--- src/rtl/nth_band_predictor.sv ---
// Inter-band predictor: scales the previous band's mean-removed sample by alpha and
// re-centres it on the current band's block mean, over a 3-stage elastic pipeline.
module nth_band_predictor #(
  parameter int DATA_WIDTH     = 16,
  parameter int ALPHA_WIDTH    = 10,
  parameter int BLOCK_SIZE_LOG = 8
) (
  input  logic                    clk,
  input  logic                    rst,
  input  logic                    xhat_valid,
  output logic                    xhat_ready,
  input  logic [DATA_WIDTH-1:0]   xhat_data,
  input  logic                    xmean_valid,
  output logic                    xmean_ready,
  input  logic [DATA_WIDTH-1:0]   xmean_data,
  input  logic                    xhatmean_valid,
  output logic                    xhatmean_ready,
  input  logic [DATA_WIDTH-1:0]   xhatmean_data,
  input  logic                    alpha_valid,
  output logic                    alpha_ready,
  input  logic [ALPHA_WIDTH-1:0]  alpha_data,
  output logic                    prediction_valid,
  input  logic                    prediction_ready,
  output logic [DATA_WIDTH:0]     prediction_data
);
  localparam int DW1 = DATA_WIDTH + 1;
  localparam int PW  = DATA_WIDTH + ALPHA_WIDTH + 2;
  localparam int RW  = PW + 1;

  logic [BLOCK_SIZE_LOG-1:0] cnt_q;
  logic                      v1_q, v2_q, v3_q;
  logic signed [DW1-1:0]     d_q;
  logic [ALPHA_WIDTH-1:0]    alpha1_q;
  logic [DATA_WIDTH-1:0]     xmean1_q, xmean2_q;
  logic signed [PW-1:0]      p_q;
  logic [DATA_WIDTH:0]       pred_q;

  logic adv1, adv2, adv3, all_valid, last, fire;

  // A stage may load when it is empty or its contents leave in the same cycle.
  assign adv3      = !v3_q || prediction_ready;
  assign adv2      = !v2_q || adv3;
  assign adv1      = !v1_q || adv2;
  assign all_valid = xhat_valid && xmean_valid && xhatmean_valid && alpha_valid;
  assign last      = (cnt_q == '1);
  assign fire      = rst && all_valid && adv1;

  assign xhat_ready     = fire;
  assign xmean_ready    = fire && last;
  assign xhatmean_ready = fire && last;
  assign alpha_ready    = fire && last;

  assign prediction_valid = v3_q;
  assign prediction_data  = pred_q;

  logic signed [DW1-1:0]   d_d;
  logic signed [ALPHA_WIDTH:0] alpha_s;
  logic signed [PW-1:0]    p_d;
  logic signed [PW-1:0]    s_d;
  logic signed [RW-1:0]    r_d;
  logic                    r_fits;
  logic [DATA_WIDTH:0]     sat_d;

  assign d_d     = $signed({1'b0, xhat_data}) - $signed({1'b0, xhatmean_data});
  assign alpha_s = $signed({1'b0, alpha1_q});
  assign p_d     = PW'(alpha_s) * PW'(d_q);
  assign s_d     = p_q >>> (ALPHA_WIDTH - 1);
  assign r_d     = RW'(s_d) + RW'($signed({1'b0, xmean2_q}));

  // r fits the signed output iff every bit above the output sign bit matches it.
  assign r_fits = (r_d[RW-1:DATA_WIDTH] == '0) || (r_d[RW-1:DATA_WIDTH] == '1);

  always_comb begin
    sat_d = r_d[DATA_WIDTH:0];
    if (!r_fits) begin
      sat_d = r_d[RW-1] ? {1'b1, {DATA_WIDTH{1'b0}}} : {1'b0, {DATA_WIDTH{1'b1}}};
    end
  end

  always_ff @(posedge clk or negedge rst) begin
    if (!rst) begin
      cnt_q    <= '0;
      v1_q     <= 1'b0;
      v2_q     <= 1'b0;
      v3_q     <= 1'b0;
      d_q      <= '0;
      alpha1_q <= '0;
      xmean1_q <= '0;
      xmean2_q <= '0;
      p_q      <= '0;
      pred_q   <= '0;
    end else begin
      if (fire) begin
        cnt_q <= cnt_q + BLOCK_SIZE_LOG'(1);
      end
      if (adv1) begin
        v1_q <= fire;
        if (fire) begin
          d_q      <= d_d;
          alpha1_q <= alpha_data;
          xmean1_q <= xmean_data;
        end
      end
      if (adv2) begin
        v2_q <= v1_q;
        if (v1_q) begin
          p_q      <= p_d;
          xmean2_q <= xmean1_q;
        end
      end
      if (adv3) begin
        v3_q <= v2_q;
        if (v2_q) begin
          pred_q <= sat_d;
        end
      end
    end
  end
endmodule

--- config.mk ---
export PLATFORM = asap7
export DESIGN_NAME = nth_band_predictor
export DESIGN_NICKNAME = d
export VERILOG_FILES = /design/src/rtl/nth_band_predictor.sv
export SDC_FILE = /design/constraint.sdc
export NUM_CORES = 1
export LEC_CHECK = 0
export ABC_CLOCK_PERIOD_IN_PS = 1270
export BUFFER_PORTS_ARGS = -buffer_cell BUFx4_ASAP7_75t_R
export CORE_MARGIN = 1
export CORE_UTILIZATION = 45
export CORNER = WC
export DETAILED_ROUTE_END_ITERATION = 6
export PLACE_DENSITY = 0.75
export SYNTH_ARGS = -nofsm -noshare
export SYNTH_HDL_FRONTEND = slang
export SYNTH_SLANG_ARGS = --single-unit
--- constraint.sdc ---
# times in ps, capacitances in fF
create_clock -name clk -period 1270 [get_ports clk]
set_clock_uncertainty 5 [all_clocks]
set_input_delay 127 -clock clk [delete_from_list [all_inputs] [get_ports clk]]
set_output_delay 127 -clock clk [all_outputs]
set_load 2 [all_outputs]
--- asap7_excerpts/config.mk ---
# From asap7/config.mk (excerpt)
# The design's config.mk overrides what is set with ?=.
export DONT_USE_CELLS          = *x1p*_ASAP7* *xp*_ASAP7*
export DONT_USE_CELLS          += SDF* ICG*
export IO_PLACER_H             ?= M4
export IO_PLACER_V             ?= M5
export MIN_ROUTING_LAYER       ?= M2
export MIN_CLK_ROUTING_LAYER   ?= M4
export MAX_ROUTING_LAYER       ?= M7
--- asap7_excerpts/tech.lef ---
# From asap7/lef/asap7_tech_1x_201209.lef (excerpt)
LAYER M2
  TYPE ROUTING ;
  DIRECTION HORIZONTAL ;
  WIDTH 0.018 ;
  PITCH 0.045 0.036 ;
END M2
LAYER M3
  TYPE ROUTING ;
  DIRECTION VERTICAL ;
  PITCH 0.036 ;
  WIDTH 0.018 ;
END M3
LAYER M4
  TYPE ROUTING ;
  DIRECTION HORIZONTAL ;
  PITCH 0.048 ;
  WIDTH 0.024 ;
END M4
LAYER M5
  TYPE ROUTING ;
  DIRECTION VERTICAL ;
  PITCH 0.048 ;
  WIDTH 0.024 ;
END M5
LAYER M6
  TYPE ROUTING ;
  DIRECTION HORIZONTAL ;
  PITCH 0.064 ;
  WIDTH 0.032 ;
END M6
LAYER M7
  TYPE ROUTING ;
  DIRECTION VERTICAL ;
  PITCH 0.064 ;
  WIDTH 0.032 ;
  TYPE ROUTING ;
  DIRECTION VERTICAL ;
END M7
# From asap7/lef/asap7sc7p5t_28_R_1x_220121a.lef (excerpt)
SITE asap7sc7p5t
  CLASS CORE ;
  SIZE 0.054 BY 0.270 ;
END asap7sc7p5t
--- asap7_excerpts/setRC.tcl ---
# From asap7/setRC.tcl (excerpt)
# kohm/um and fF/um, for estimates until the routed wires are extracted.
set_layer_rc -layer M2 -resistance 4.62311E-02 -capacitance 1.84542E-01
set_layer_rc -layer M3 -resistance 3.63251E-02 -capacitance 1.53955E-01
set_layer_rc -layer M4 -resistance 2.03083E-02 -capacitance 1.89434E-01
set_layer_rc -layer M5 -resistance 1.93005E-02 -capacitance 1.71593E-01
set_layer_rc -layer M6 -resistance 1.18619E-02 -capacitance 1.76146E-01
set_layer_rc -layer M7 -resistance 1.25311E-02 -capacitance 1.47030E-01
set_wire_rc -signal -resistance 3.23151E-02 -capacitance 1.73323E-01
set_wire_rc -clock -resistance 5.13971E-02 -capacitance 1.44549E-01
--- asap7_excerpts/cells.lib ---
/* Excerpt of the cell library that the flow read, with its values unchanged. It holds, for a
   selection of cell families, the type with the most instances after synthesis of the first run. It
   also covers part of the worst setup path after synthesis of the first run. Delay tables are given
   for some arcs of that path, cut to the rows and columns near its slews and loads. Of an arc's
   conditions, only those that set its delay on the path are kept. Further tables are examples, with
   their first few index points only. Units and nominal conditions, the same in each file, are given
   once. Other cells, attributes and tables are omitted. */
/* asap7/lib/NLDM/asap7sc7p5t_AO_RVT_SS_nldm_211120.lib.gz */
library (asap7sc7p5t_AO_RVT_SS_nldm_211120) {
  delay_model : table_lookup;
  capacitive_load_unit (1,ff);
  leakage_power_unit : "1pW";
  time_unit : "1ps";
  voltage_unit : "1V";
  nom_temperature : 100;
  nom_voltage : 0.63;
  operating_conditions (PVT_0P63V_100C) {
    process : 1;
    temperature : 100;
    voltage : 0.63;
  }
  lu_table_template (delay_template_7x7_x1) {
    variable_1 : input_net_transition;
    variable_2 : total_output_net_capacitance;
  }
  cell (AO21x1_ASAP7_75t_R) {
    area : 0.08748;
    pin (Y) {
      direction : output;
      function : "(A1 * A2) + (B)";
      timing () {
        related_pin : "B";
        timing_sense : positive_unate;
        timing_type : combinational;
        when : "(!A1 * A2)";
        cell_fall (delay_template_7x7_x1) {
          index_1 ("10, 20");
          index_2 ("0.72, 1.44, 2.88");
          values ( \
            "32.5565, 37.1781, 45.1118", \
            "34.9007, 39.5338, 47.4676" \
          );
        }
      }
    }
    pin (A1) {
      direction : input;
      capacitance : 0.514506;
    }
    pin (A2) {
      direction : input;
      capacitance : 0.528252;
    }
    pin (B) {
      direction : input;
      capacitance : 0.529141;
    }
  }
}
/* asap7/lib/NLDM/asap7sc7p5t_INVBUF_RVT_SS_nldm_220122.lib.gz */
library (asap7sc7p5t_INVBUF_RVT_SS_nldm_211120) {
  lu_table_template (delay_template_7x7_x1) {
    variable_1 : input_net_transition;
    variable_2 : total_output_net_capacitance;
  }
  cell (BUFx2_ASAP7_75t_R) {
    area : 0.0729;
    pin (Y) {
      direction : output;
      function : "A";
      timing () {
        related_pin : "A";
        timing_sense : positive_unate;
        timing_type : combinational;
        cell_rise (delay_template_7x7_x1) {
          index_1 ("40, 80, 160");
          index_2 ("5.76, 11.52, 23.04");
          values ( \
            "51.6744, 70.2806, 107.291", \
            "62.1418, 80.8792, 117.768", \
            "76.5867, 95.437, 132.318" \
          );
        }
      }
    }
    pin (A) {
      direction : input;
      capacitance : 0.5065;
    }
  }
  cell (INVx1_ASAP7_75t_R) {
    area : 0.04374;
    leakage_power () {
      value : 707.158;
    }
    pin (Y) {
      direction : output;
      function : "!A";
      timing () {
        related_pin : "A";
        timing_sense : negative_unate;
        timing_type : combinational;
        cell_rise (delay_template_7x7_x1) {
          index_1 ("20, 40, 80");
          index_2 ("0.72, 1.44, 2.88");
          values ( \
            "15.21, 20.0288, 29.3156", \
            "20.1677, 26.8262, 36.9058", \
            "26.7299, 36.0015, 49.924" \
          );
        }
      }
    }
    pin (A) {
      direction : input;
      capacitance : 0.578766;
    }
  }
}
/* asap7/lib/NLDM/asap7sc7p5t_OA_RVT_SS_nldm_211120.lib.gz */
library (asap7sc7p5t_OA_RVT_SS_nldm_211120) {
  lu_table_template (delay_template_7x7_x1) {
    variable_1 : input_net_transition;
    variable_2 : total_output_net_capacitance;
  }
  cell (OA21x2_ASAP7_75t_R) {
    area : 0.10206;
    pin (Y) {
      direction : output;
      function : "(A1 * B) + (A2 * B)";
      timing () {
        related_pin : "A1";
        timing_sense : positive_unate;
        timing_type : combinational;
        cell_fall (delay_template_7x7_x1) {
          index_1 ("10, 20, 40");
          index_2 ("1.44, 2.88");
          values ( \
            "37.5927, 42.8843", \
            "39.8877, 45.1951", \
            "44.634, 49.9064" \
          );
        }
      }
    }
    pin (A1) {
      direction : input;
      capacitance : 0.513005;
    }
    pin (A2) {
      direction : input;
      capacitance : 0.542924;
    }
    pin (B) {
      direction : input;
      capacitance : 0.531608;
    }
  }
}
/* asap7/lib/NLDM/asap7sc7p5t_SEQ_RVT_SS_nldm_220123.lib */
library (asap7sc7p5t_SEQ_RVT_SS_nldm_220123) {
  power_lut_template (passive_power_template_7x1) {
    variable_1 : input_transition_time;
  }
  cell (DFFASRHQNx1_ASAP7_75t_R) {
    area : 0.37908;
    leakage_power () {
      value : 4004.39;
    }
    pin (QN) {
      direction : output;
      function : "IQN";
    }
    pin (CLK) {
      direction : input;
      capacitance : 0.433982;
      internal_power () {
        when : "(!D * !RESETN * !SETN * !QN)";
        rise_power (passive_power_template_7x1) {
          index_1 ("5, 10");
          values ( \
            "0.212268, 0.210696" \
          );
        }
      }
    }
    pin (D) {
      direction : input;
      capacitance : 0.527811;
    }
    pin (RESETN) {
      direction : input;
      capacitance : 0.704025;
    }
    pin (SETN) {
      direction : input;
      capacitance : 1.02641;
    }
    ff (IQN,IQNN) {
      clear : "!SETN";
      clocked_on : "CLK";
      next_state : "!D";
      preset : "!RESETN";
    }
  }
}
/* asap7/lib/NLDM/asap7sc7p5t_SIMPLE_RVT_SS_nldm_211120.lib.gz */
library (asap7sc7p5t_SIMPLE_RVT_SS_nldm_211120) {
  lu_table_template (delay_template_7x7_x1) {
    variable_1 : input_net_transition;
    variable_2 : total_output_net_capacitance;
  }
  power_lut_template (power_template_7x7_x1) {
    variable_1 : input_transition_time;
    variable_2 : total_output_net_capacitance;
  }
  cell (FAx1_ASAP7_75t_R) {
    area : 0.20412;
    leakage_power () {
      value : 2874.07;
    }
    pin (CON) {
      direction : output;
      function : "(!A * !B) + (!A * !CI) + (!B * !CI)";
      internal_power () {
        related_pin : "CI";
        when : "(!A * B)";
        rise_power (power_template_7x7_x1) {
          index_1 ("5, 10, 20");
          index_2 ("0.72, 1.44");
          values ( \
            "0.164031, 0.164615", \
            "0.163031, 0.16404", \
            "0.160491, 0.161748" \
          );
        }
      }
    }
    pin (SN) {
      direction : output;
      function : "(A * B * !CI) + (A * !B * CI) + (!A * B * CI) + (!A * !B * !CI)";
      timing () {
        related_pin : "B";
        timing_sense : non_unate;
        timing_type : combinational;
        cell_fall (delay_template_7x7_x1) {
          index_1 ("20, 40");
          index_2 ("0.72, 1.44, 2.88");
          values ( \
            "60.97, 83.3713, 127.635", \
            "66.6418, 88.9363, 132.965" \
          );
        }
      }
    }
    pin (A) {
      direction : input;
      capacitance : 1.68142;
    }
    pin (B) {
      direction : input;
      capacitance : 1.83977;
    }
    pin (CI) {
      direction : input;
      capacitance : 1.3961;
    }
  }
  cell (NOR2x1_ASAP7_75t_R) {
    area : 0.08748;
    leakage_power () {
      value : 1352.53;
    }
    pin (Y) {
      direction : output;
      function : "(!A * !B)";
    }
    pin (A) {
      direction : input;
      capacitance : 0.940205;
    }
    pin (B) {
      direction : input;
      capacitance : 0.955654;
    }
  }
  cell (XNOR2x2_ASAP7_75t_R) {
    area : 0.16038;
    leakage_power () {
      value : 3279.96;
    }
    pin (Y) {
      direction : output;
      function : "(A * B) + (!A * !B)";
    }
    pin (A) {
      direction : input;
      capacitance : 0.902191;
    }
    pin (B) {
      direction : input;
      capacitance : 0.858791;
    }
  }
}
### After elaboration in Yosys (flattened, before gate mapping)

Index checks and enable logic that the tools add are counted.

* input port bits: 65
* RAM bits: 0
* flip-flop bits (word level): 115
* memory bits (read-only): 0
* output and inout port bits: 22
* memories kept: 0
* word-level logic and storage cells: 35
* latch bits: 0

* divide/modulo/power cells: 0
* multiplexer cells: 2
* $mul: 1
* magnitude comparators: 0
* add/subtract/negate cells: 3
* reductions and logical operators: 17
* bitwise gates (word level): 0
* shifts and indexed selects: 0
* equality and inequality tests: 2

Operator list (number)
* $mux W17: 2
* $mul A11 B17 Y28: 1
* $add A19 B17 Y20: 1
* $sub A16 B16 Y17: 1
* $eq A13 B13 Y1 const B: 1
* $logic_not A13 Y1: 1
* $add A8 B1 Y8 const B: 1
* $eq A8 B8 Y1 const B: 1
* $logic_and A1 B1 Y1: 6
* $reduce_and A2 Y1: 3
* $logic_or A1 B1 Y1: 4
* $logic_not A1 Y1: 3

### Longest topological paths before layout

Gate-level depths: netlist of the first run.

* depth in word-level cells: 6
* mapped depth: 26
* mapped depth without buffers: 26

### Least setup slack after synthesis of the first run

Ideal clock, no wire load.

* kind: flip-flop to flip-flop
* start point: register alpha1_q[6]
* end point: register p_q[26]
* path slack: 89.6 ps
* arrival time: 1141.1 ps
* required time: 1230.7 ps
* buffers on the path: 2
* cell stages (with the launch flop): 22
* cells stage by stage: DFFASRHQNx1 BUFx2 BUFx2 NOR2x1 FAx1 INVx1 FAx1 INVx1 FAx1 INVx1 FAx1 INVx1 FAx1 OR2x2 MAJx2 MAJx2 AO21x1 OA211x2 OA21x2 OA211x2 XNOR2x2 OA21x2

* cells in the longest elaborated chain, start to end: 1

Ends and longest elaborated chain
* start, declared: line 33 `logic [ALPHA_WIDTH-1:0] alpha1_q;`
* start signal, assigned: line 100 `alpha1_q <= alpha_data;`
* $mul A11 B17 Y28: line 66 `assign p_d = PW'(alpha_s) * PW'(d_q);`
* end signal, assigned: line 107 `p_q <= p_d;`
* end, declared: line 35 `logic signed [PW-1:0] p_q;`

Every way passes these cells.
A chain may end at the register's enable or synchronous reset.

### Worst setup path after layout of the first run

* start point: register alpha1_q[3]
* end point: register p_q[26]

Same word-level chain as after synthesis.

### Use of the excerpt's cells after synthesis of the first run

Instances and area
* INVx1: number 321, area of all instances 14.041 um2
* NOR2x1: number 193, area of all instances 16.884 um2
* FAx1: number 156, area of all instances 31.843 um2
* DFFASRHQNx1: number 106, area of all instances 40.182 um2
* XNOR2x2: number 82, area of all instances 13.151 um2
* BUFx2: number 67, area of all instances 4.884 um2
* AO21x1: number 59, area of all instances 5.161 um2
* OA21x2: number 51, area of all instances 5.205 um2
* types not in the excerpt (33): number 362, area of all instances 42.005 um2
* all cells: number 1397, area of all instances 173.356 um2

### Slew, load and delay along the worst setup path after synthesis of the first run

Ideal clock, no wire load.

* kind: flip-flop to flip-flop
* launch clock arrival: 0.0 ps

Arcs
* DFFASRHQNx1: arc CLK -> QN, transitions rise -> rise, input transition 0.0 ps, fanout 3, load 2.80 fF, arc delay 94.4 ps
* BUFx2: arc A -> Y, transitions rise -> rise, input transition 61.1 ps, fanout 10, load 8.49 fF, arc delay 66.0 ps
* BUFx2: arc A -> Y, transitions rise -> rise, input transition 65.9 ps, fanout 10, load 9.17 fF, arc delay 69.5 ps
* NOR2x1: arc A -> Y, transitions rise -> fall, input transition 70.8 ps, fanout 1, load 1.68 fF, arc delay 38.1 ps
* FAx1: arc A -> SN, transitions fall -> fall, input transition 38.0 ps, fanout 1, load 0.58 fF, arc delay 62.4 ps
* INVx1: arc A -> Y, transitions fall -> rise, input transition 37.4 ps, fanout 1, load 1.84 fF, arc delay 28.7 ps
* FAx1: arc B -> SN, transitions rise -> fall, input transition 35.6 ps, fanout 1, load 0.58 fF, arc delay 61.0 ps
* INVx1: arc A -> Y, transitions fall -> rise, input transition 35.2 ps, fanout 1, load 1.84 fF, arc delay 27.9 ps
* FAx1: arc B -> SN, transitions rise -> fall, input transition 35.1 ps, fanout 1, load 0.58 fF, arc delay 60.8 ps
* INVx1: arc A -> Y, transitions fall -> rise, input transition 36.5 ps, fanout 1, load 1.84 fF, arc delay 28.4 ps
* FAx1: arc B -> SN, transitions rise -> fall, input transition 35.4 ps, fanout 1, load 0.58 fF, arc delay 60.9 ps
* INVx1: arc A -> Y, transitions fall -> rise, input transition 36.4 ps, fanout 1, load 1.84 fF, arc delay 28.4 ps
* FAx1: arc B -> SN, transitions rise -> fall, input transition 35.4 ps, fanout 4, load 2.43 fF, arc delay 118.0 ps
* OR2x2: arc A -> Y, transitions fall -> fall, input transition 84.3 ps, fanout 1, load 0.88 fF, arc delay 50.5 ps
* MAJx2: arc C -> Y, transitions fall -> fall, input transition 17.4 ps, fanout 2, load 1.41 fF, arc delay 44.7 ps
* MAJx2: arc C -> Y, transitions fall -> fall, input transition 20.9 ps, fanout 1, load 0.53 fF, arc delay 42.4 ps
* AO21x1: arc B -> Y, transitions fall -> fall, input transition 16.9 ps, fanout 1, load 0.37 fF, arc delay 31.9 ps
* OA211x2: arc C -> Y, transitions fall -> fall, input transition 13.7 ps, fanout 3, load 1.93 fF, arc delay 60.3 ps
* OA21x2: arc A1 -> Y, transitions fall -> fall, input transition 27.0 ps, fanout 4, load 2.22 fF, arc delay 44.4 ps
* OA211x2: arc A1 -> Y, transitions fall -> fall, input transition 21.8 ps, fanout 1, load 0.77 fF, arc delay 49.8 ps
* XNOR2x2: arc B -> Y, transitions fall -> rise, input transition 21.1 ps, fanout 1, load 0.54 fF, arc delay 43.8 ps
* OA21x2: arc A2 -> Y, transitions rise -> rise, input transition 13.6 ps, fanout 1, load 0.53 fF, arc delay 28.7 ps

* arrival time: 1141.1 ps
* required time: 1230.7 ps
* path slack: 89.6 ps

==> run metrics, run 1 <==
ys flop type DFFASRHQNx1; WS Path Type register to register; Post-DP HPWL between 2000 and 2500 µm; Critical R2R Launch alpha1_q[3]$_DFFE_PN0P_; Synth top area share 0.2318; syn avg cell area 0.1241 µm²; GP Congestion ~0.6; cells after synthesis 1397; outcome completed; post_cts resized 0; max cap viols 0; Netlist Area Pre-Place roughly 170 µm²; Antenna Nets Post-Route 0; chip height approximately 22 µm; Clk pin slew, worst setup/hold paths 54 ps; Tmin final 1214 ps; CTS tree done; gr usage total 0.08148; worst path required time between 1000 and 1500 ps; GRT overflow 0; Area Overhead vs Synth 10.82%; RSZ-0062 raised after global routing true; reg2reg end p_q[26]$_DFFE_PN0P_; largest cells by area after synthesis DFFASRHQNx1, FAx1, NOR2x1; Sink Count 106; Ys Warns 1; worst hold path class input pin to async pin; die width between 20 and 25 µm; relative max-transition margin 0.2226; final slew viol count 0; Clock Root Buffer BUFx4; Remaining DRCs 0; wire length of the first global-routing pass 5055 µm; Critical path origin alpha1_q[3]$_DFFE_PN0P_; Fin. Hold Viols 0; Async S/R FF share, synth 1.000; largest net degree at the start of global routing a little over 80; Final #Nets between 1500 and 2000; Worst-Margin Slew 248.8 ps; f_max 0.8239 GHz; leading area contributor after synthesis DFFASRHQNx1; First-pass DRT Iterations 5; reg2reg path depth 17; CP endpoint p_q[26]$_DFFE_PN0P_; r2r setup slk approximately 56 ps; WL/cell ~1.7 µm; DRT Wirelength between 2000 and 3000 µm; clock insertion delay at the later pin of the skew report between 100 and 150 ps; vias in the first global route about 11000; worst path arrival time about 1300 ps; row count 72; starting density of the core 0.4562; die area roughly 470 µm²; critical path peak fanout 20; CORE AREA 380.0 µm²; share of cells above drive strength 1 0.3100; cts bufs inserted 9; H-tree Lvls 3; antenna fix cells 0; CP endpoint kind register; CTS max path bufs 2; Port Buffers 86; Ports 87; placed insts about 1700; most frequent cell after synthesis INVx1; number of setup violations in the final report 0; FF+latch count, synth approximately 110; 1st-iter DRT viols between 200 and 300; vias 10910; Via density 6.302; register area share after synthesis 0.2318; Post-synth top cells INVx1, NOR2x1, FAx1; final cycle utilization of the critical path 0.9557; Cell variety after synth 41; crit start category register; fin cells 1731
per-layer routing:
| layer | vias up | track usage | routed length [µm] |
|---|---|---|---|
| M7 | - | 0 | 0 |
| M6 | 0 | 0 | 0 |
| M5 | 0 | 0.01346 | 43 |
| M4 | 44 | 0.01992 | 249 |
| M3 | 476 | 0.1732 | 1546 |
| M2 | 6267 | 0.1893 | 1066 |
| M1 | 4122 | - | - |
kinds of logic (layout without fill, tap and decap cells):
family / Yosys count / count (layout) / share of synthesized area
flops: 106 / 106 / 0.2318
compound gates: 182 / 182 / 0.1155
other cells: 1 / 106 / 0.0002523
xor+xnor: 124 / 124 / 0.1150
fa+ha+maj: 211 / 211 / 0.2253
simple gates: 381 / 381 / 0.1981
buf+inv: 392 / 477 / 0.1141
stage by stage:
| stage | worst slack [ps] | util | hold WS [ps] | TNS (ps) | instance area (µm²) |
|---|---|---|---|---|---|
| global placement | 71.46 | 0.4978 | 79.38 | 0 | 189.2 |
| detailed placement | 51.81 | 0.4978 | 79.80 | 0 | 189.2 |
| floorplan | 89.56 | - | 75.47 | 0 | 177.9 |
| global route | -1.344 | 0.5056 | 14.03 | -1.344 | 192.1 |
| CTS | 44.40 | 0.5042 | 18.68 | 0 | 191.6 |
| finish | 56.31 | 0.5056 | 20.29 | 0 | 192.1 |
final cells by class:
cell class / instances / area (µm²)
Clock buffer: 10 / 1.123
Fill cell: 1906 / 187.9
Clock inverter: 6 / 1.312
Tap cell: 144 / 4.199
Timing Repair Buffer: 139 / 13.05
Multi-Input combinational cell: 898 / 113.3
Inverter: 322 / 14.27
Tie cell: 106 / 4.636
Sequential cell: 106 / 40.18
worst max-delay path: stages, from the launching register on:
cell and delay, ps:
DFFASRHQNx1 109, BUFx5 70, XNOR2x2 59, XNOR2x2 55
OR2x2 41, FAx1 47, FAx1 166, INVx1 55
FAx1 122, INVx1 29, FAx1 108, XOR2x2 75
AND3x1 50, NAND2x1 25, AO21x1 35, OA211x2 52
XNOR2x2 44, OA21x2 29
sequential cells by signal, indices dropped and copies added, names as in the netlist:
name and cells:
alpha1_q 10, cnt_q 8, d_q 17, p_q 19, prediction_data 17, prediction_valid 1
v1_q 1, v2_q 1, xmean1_q 16, xmean2_q 16
cell usage in the layout, fill, tap and decap left out, drive strengths merged, types with 39 or more instances in the layout:
cell type / count
INV: 325
NOR2: 193
FA: 156
BUF: 149
DFFASRHQN: 106
TIEHI: 106
XNOR2: 85
AO21: 59
MAJ: 55
OA21: 51
OR2: 50
XOR2: 39
worst min-delay path by stage:
stage / startpoint / endpoint / slack (ps) / cells after the start
2_1_floorplan: prediction_data[10]$_DFFE_PN0P_ / prediction_data[10]$_DFFE_PN0P_ / 75 / 1
3_3_place_gp: prediction_data[7]$_DFFE_PN0P_ / prediction_data[7]$_DFFE_PN0P_ / 79 / 1
3_5_place_dp: prediction_data[4]$_DFFE_PN0P_ / prediction_data[4]$_DFFE_PN0P_ / 80 / 1
4_1_cts: rst / alpha1_q[0]$_DFFE_PN0P_ / 19 / 1
5_1_grt: rst / alpha1_q[0]$_DFFE_PN0P_ / 14 / 1
6_report: rst / alpha1_q[0]$_DFFE_PN0P_ / 20 / 1
repair_timing:
action,4_1_cts,5_1_grt
hold buffers,0,0
setup endpoints to repair,0,3
endpoints found under the hold margin,0,0
setup buffers,0,6
Power of run 1 is not shown: default switching activity piles up to over one toggle a cycle in this logic, so the estimate is an artifact.
==> run 2: changes to the inputs <==
--- a/config.mk
+++ b/config.mk
@@ -5,13 +5,13 @@
 export SDC_FILE = /design/constraint.sdc
 export NUM_CORES = 1
 export LEC_CHECK = 0
-export ABC_CLOCK_PERIOD_IN_PS = 1270
+export ABC_CLOCK_PERIOD_IN_PS = 1070
 export BUFFER_PORTS_ARGS = -buffer_cell BUFx4_ASAP7_75t_R
 export CORE_MARGIN = 1
 export CORE_UTILIZATION = 45
 export CORNER = WC
 export DETAILED_ROUTE_END_ITERATION = 6
-export PLACE_DENSITY = 0.75
+export PLACE_DENSITY = 0.64
 export SYNTH_ARGS = -nofsm -noshare
 export SYNTH_HDL_FRONTEND = slang
 export SYNTH_SLANG_ARGS = --single-unit
==> constraint.sdc (replaced) <==
# times in ps, capacitances in fF
create_clock -name clk -period 1070 [get_ports clk]
set_clock_uncertainty 5 [all_clocks]
set_input_delay 107 -clock clk [delete_from_list [all_inputs] [get_ports clk]]
set_output_delay 107 -clock clk [all_outputs]
set_load 2 [all_outputs]
==> run metrics, run 2 (synthesized netlist as in run 1, its figures left out) <==
outcome complete, but fails checks; failing checks negative setup slack; share of cells above drive strength 1 0.3952; M2 Wirelength 1176 µm; number of setup violations in the final report 10; top sig layer M5; die width between 20 and 25 µm; gr usage total 0.08502; CP endpoint kind register; worst path arrival time about 1200 ps; relative max-transition margin 0.3588; Ports a little under 90; wire length of the first global-routing pass ~5300 µm; worst hold path class input pin to async pin; CTS tree done; area of the multi-input gates 114.4 µm²; Core Util, Final 0.5540; final cycle utilization of the critical path 1.031; starting density of the core 0.4562; H-tree Lvls 3; Via density ~6; FILL cells roughly 2100; most frequent cells in the layout INVx1, NOR2x1, BUFx2, FAx1; CORE AREA around 380 µm²; Port Buffers 86; crit start category register; f_max approximately 0.91 GHz; Final #Nets 1995; Clk pin slew, worst setup/hold paths around 60 ps; critical path peak fanout 7; worst path required time 1146 ps; final slew viol count 0; Worst-Margin Slew 205.2 ps; max FFs per register 19; Final Instance Area between 200 and 250 µm²; clock insertion delay at the later pin of the skew report about 110 ps; vias in the first global route 11430; largest net degree at the start of global routing 64; setup_tns -187.9 ps; GRT overflow 0; Reg with most FFs p_q; Tmin final 1103 ps; Antenna Nets Post-Route 0; cts bufs inserted 9; chip height approximately 22 µm; 1st-iter DRT viols between 200 and 300; placed instance area approximately 200 µm²; Seq. cell area between 40 and 50 µm²; Critical R2R Launch alpha1_q[5]$_DFFE_PN0P_; WS Path Type register to register; row count 72; Clock Root Buffer BUFx4; Post-DP HPWL approximately 2600 µm; Fin. Hold Viols 0; routed wl M3 between 1500 and 2000 µm; Sink Count 106; Setup WS pre-CTS -62.56 ps; Critical path origin alpha1_q[5]$_DFFE_PN0P_; antenna fix cells 0; DRT Wirelength approximately 3000 µm; Remaining DRCs 0; RSZ-0062 raised after global routing true; GP Congestion between 0.5 and 0.6; leading cell type in the layout, fill and taps excluded INVx1; Setup WS post-layout -32.85 ps; routed length on M4 189 µm; die area roughly 470 µm²; vias approximately 11000; WL/cell 1.580 µm; Area Overhead vs Synth 21.44%; max cap viols 0; First-pass DRT Iterations 4; CTS max path bufs 2
[run 2: cell count changes in the layout (fill, tap and decap cells not counted), sizes merged]
cell  change
INV       +1
BUF     +190
OA21      +1
[run 2: worst paths after layout]
kind / end / slack [ps] / depth (start not counted)
worst max register to register: p_q[22]$_DFFE_PN0P_ / -33 / 21
max in group asynchronous: xmean2_q[7]$_DFFE_PN0P_ / 875 / 3
min in group clk: alpha1_q[1]$_DFFE_PN0P_ / 22 / 2
worst min-delay path: d_q[1]$_DFFE_PN0P_ / 13 / 2
worst min register to register: prediction_data[7]$_DFFE_PN0P_ / 76 / 1
worst max-delay path: p_q[22]$_DFFE_PN0P_ / -33 / 21
[run 2: final cells by class]
cell class | count | share of cell area
Clock buffer | 9 | 0.004363
Clock inverter | 7 | 0.007549
Inverter | 322 | 0.06808
Multi-Input combinational cell | 899 | 0.5434
Sequential cell | 106 | 0.1909
Tap cell | 144 | 0.01995
Tie cell | 106 | 0.02202
Timing Repair Buffer | 330 | 0.1438
[run 2: through the flow]
step / instances / hold slack [ps]
3_3_place_gp: 1860 / 78.54
5_1_grt: 1923 / 3.328
2_1_floorplan: 1502 / 73.75
6_report: 1923 / 12.66
4_1_cts: 1904 / 7.987
3_5_place_dp: 1860 / 79.46
[run 2: routing by layer]
layer	global-route usage	vias up
M7	0	-
M6	0	0
M5	0.01503	0
M4	0.02017	47
M3	0.1825	368
M2	0.1949	6562
M1	-	4504
[run 2: what timing repair did]
action,in CTS,in global routing
endpoints found under the hold margin,22,0
hold buffers,2,0
cloned,0,2
gates resized for setup,24,5
endpoints found under the setup margin,12,29
pin swaps,54,31
setup buffers,26,17
[run 2: worst max-delay path, cell delays in order, from the launching register on]
cell and delay [ps]:
DFFASRHQNx1 110, BUFx6f 44, BUFx12f 31, NOR2x2 17
FAx1 62, INVx1 31, FAx1 70, INVx1 32
FAx1 66, INVx1 27, FAx1 57, INVx1 27
FAx1 90, OR2x2 47, MAJx2 47, MAJx2 43
AO21x1 32, OA211x2 61, OA21x2 46, OA211x2 51
XNOR2x2 46, OA21x2 30
Power of run 2 is left out for the same reason.
==> run 3: changes to the inputs <==
--- a/config.mk
+++ b/config.mk
@@ -8,10 +8,10 @@
 export ABC_CLOCK_PERIOD_IN_PS = 1070
 export BUFFER_PORTS_ARGS = -buffer_cell BUFx4_ASAP7_75t_R
 export CORE_MARGIN = 1
-export CORE_UTILIZATION = 45
+export CORE_UTILIZATION = 50
 export CORNER = WC
 export DETAILED_ROUTE_END_ITERATION = 6
-export PLACE_DENSITY = 0.64
+export PLACE_DENSITY = 0.72
 export SYNTH_ARGS = -nofsm -noshare
 export SYNTH_HDL_FRONTEND = slang
 export SYNTH_SLANG_ARGS = --single-unit
==> run metrics, run 3 (synthesized netlist as in run 1, its figures left out) <==
failing checks negative setup slack; worst hold path class input pin to async pin; max FFs per register 19; worst path required time about 1100 ps; worst-path cell chain BUFx6f, BUFx6f, BUFx6f, NOR2x2, XNOR2x2, XNOR2x2, FAx1, INVx1, FAx1, INVx1, FAx1, INVx1, FAx1, BUFx3, OR2x2, MAJx2, MAJx2, MAJx2, AO21x1, OA211x2, XNOR2x2, OA21x2; WL/cell between 1.5 and 2 µm; clock insertion delay at the later pin of the skew report between 100 and 150 ps; Fin. Hold Viols 0; final slew viol count 0; CORE AREA approximately 340 µm²; share of cells above drive strength 1 0.4054; crit-path max cell delay 108 ps; Tmin final roughly 1100 ps; Clock Root Buffer BUFx4; largest net degree at the start of global routing 50; CTS max path bufs 2; cts bufs inserted 9; Clk pin slew, worst setup/hold paths between 50 and 60 ps; Area Overhead vs Synth 22.70%; Sink Count ~110; max cap viols 0; 1st-iter DRT viols 328; Post-DP HPWL about 2500 µm; Critical path origin alpha1_q[2]$_DFFE_PN0P_; reg2reg end p_q[26]$_DFFE_PN0P_; row count 68; Final #Nets approximately 2000; leading cell type in the layout, fill and taps excluded INVx1; GP Congestion around 0.57; DRT Wirelength roughly 3000 µm; die width about 21 µm; number of setup violations in the final report 10; worst path arrival time between 1000 and 1500 ps; Ports 87; most frequent cells in the layout INVx1, NOR2x1, BUFx2, FAx1; starting density of the core 0.5083; RSZ-0062 raised after global routing true; Remaining DRCs 0; Port Buffers 86; crit start category register; outcome complete, but fails checks; CP endpoint kind register; WS Path Type register to register; Core Util, Final 0.6237; chip height slightly above 20 µm; Reg with most FFs p_q; FILL cells between 1500 and 2000; First-pass DRT Iterations 4; CP dominant cell by count FAx1; final cycle utilization of the critical path 1.035; Critical R2R Launch alpha1_q[2]$_DFFE_PN0P_; reg2reg path depth 22; setup_tns -220.5 ps; Worst-Margin Slew about 220 ps; gr usage total 0.08927; CTS tree done; critical path peak fanout 7; GRT overflow 0; wire length of the first global-routing pass about 5200 µm; antenna fix cells 0; r2r setup slk -37 ps; die area about 430 µm²; H-tree Lvls 3; CP endpoint p_q[26]$_DFFE_PN0P_; Setup WS pre-CTS -71.52 ps; Via density approximately 6.1; slowest CP cell DFFASRHQNx1; Hold WS 6.993 ps; vias about 12000; vias in the first global route 11520; Antenna Nets Post-Route 0; Setup WS post-layout -36.92 ps; f_max around 0.9 GHz; relative max-transition margin 0.3158
==> run 3: cell count changes in the layout (fill, tap and decap cells not counted), sizes merged <==
cell     previous run  this run
CKINVDC             3         4
BUF               339       351
INV               326       325
==> run 3: final cells by class <==
cell class / count / area, µm² / share of cell area
clock buffers: 9 / 0.9185 / 0.004318
clock inverters: 7 / 1.677 / 0.007883
repair buffers: 342 / 31.92 / 0.1500
multi-input cells: 899 / 115.0 / 0.5408
inverters: 322 / 14.38 / 0.06759
well taps: 136 / 3.966 / 0.01864
flip-flops and latches: 106 / 40.18 / 0.1889
tie cells: 106 / 4.636 / 0.02180
==> run 3: routing by layer <==
layer  routed length (µm)  track usage  share of wire  vias to the layer above
M7                      0            0              0                        -
M6                      0            0              0                        0
M5                     40      0.01211          0.013                        0
M4                    240      0.01779          0.079                       33
M3                   1666       0.1968           0.55                      529
M2                   1095       0.2048           0.36                     6601
M1                      -            -              -                     4528
==> run 3: worst max-delay path, delay by kind of cell, from the launching register on <==
kind | cells | cell delay, ps
simple gates | 2 | 53
xor+xnor | 3 | 150
compound gates | 3 | 113
fa+ha+maj | 7 | 415
buf+inv | 7 | 235
flops | 1 | 108
==> run 3: worst min-delay path by stage <==
stage                                      endpoint                            start  slack (ps)
floorplan                   alpha1_q[0]$_DFFE_PN0P_                              rst          74
global placement    prediction_data[11]$_DFFE_PN0P_  prediction_data[11]$_DFFE_PN0P_          79
detailed placement   prediction_data[9]$_DFFE_PN0P_   prediction_data[9]$_DFFE_PN0P_          80
CTS                    prediction_valid$_DFFE_PN0P_                 prediction_ready           5
global route        prediction_data[14]$_DFFE_PN0P_                              rst           2
finish              prediction_data[14]$_DFFE_PN0P_                              rst           7
==> run 3: timing repair <==
item                       in CTS  in global routing
setup endpoints to repair      12                 29
hold endpoints to repair        0                  1
cloned                          1                  2
pin swaps                      90                 36
hold buffers                    0                  1
setup buffers                  46                 23
gates resized for setup        44                 29
==> run 3: through the flow <==
stage	instance area (µm²)	instances
after floorplan	179.8	1502
after global placement	201.4	1838
after detailed placement	201.4	1838
after CTS	209.4	1901
after global routing	212.7	1927
final	212.7	1927
Power of run 3 is left out for the same reason.
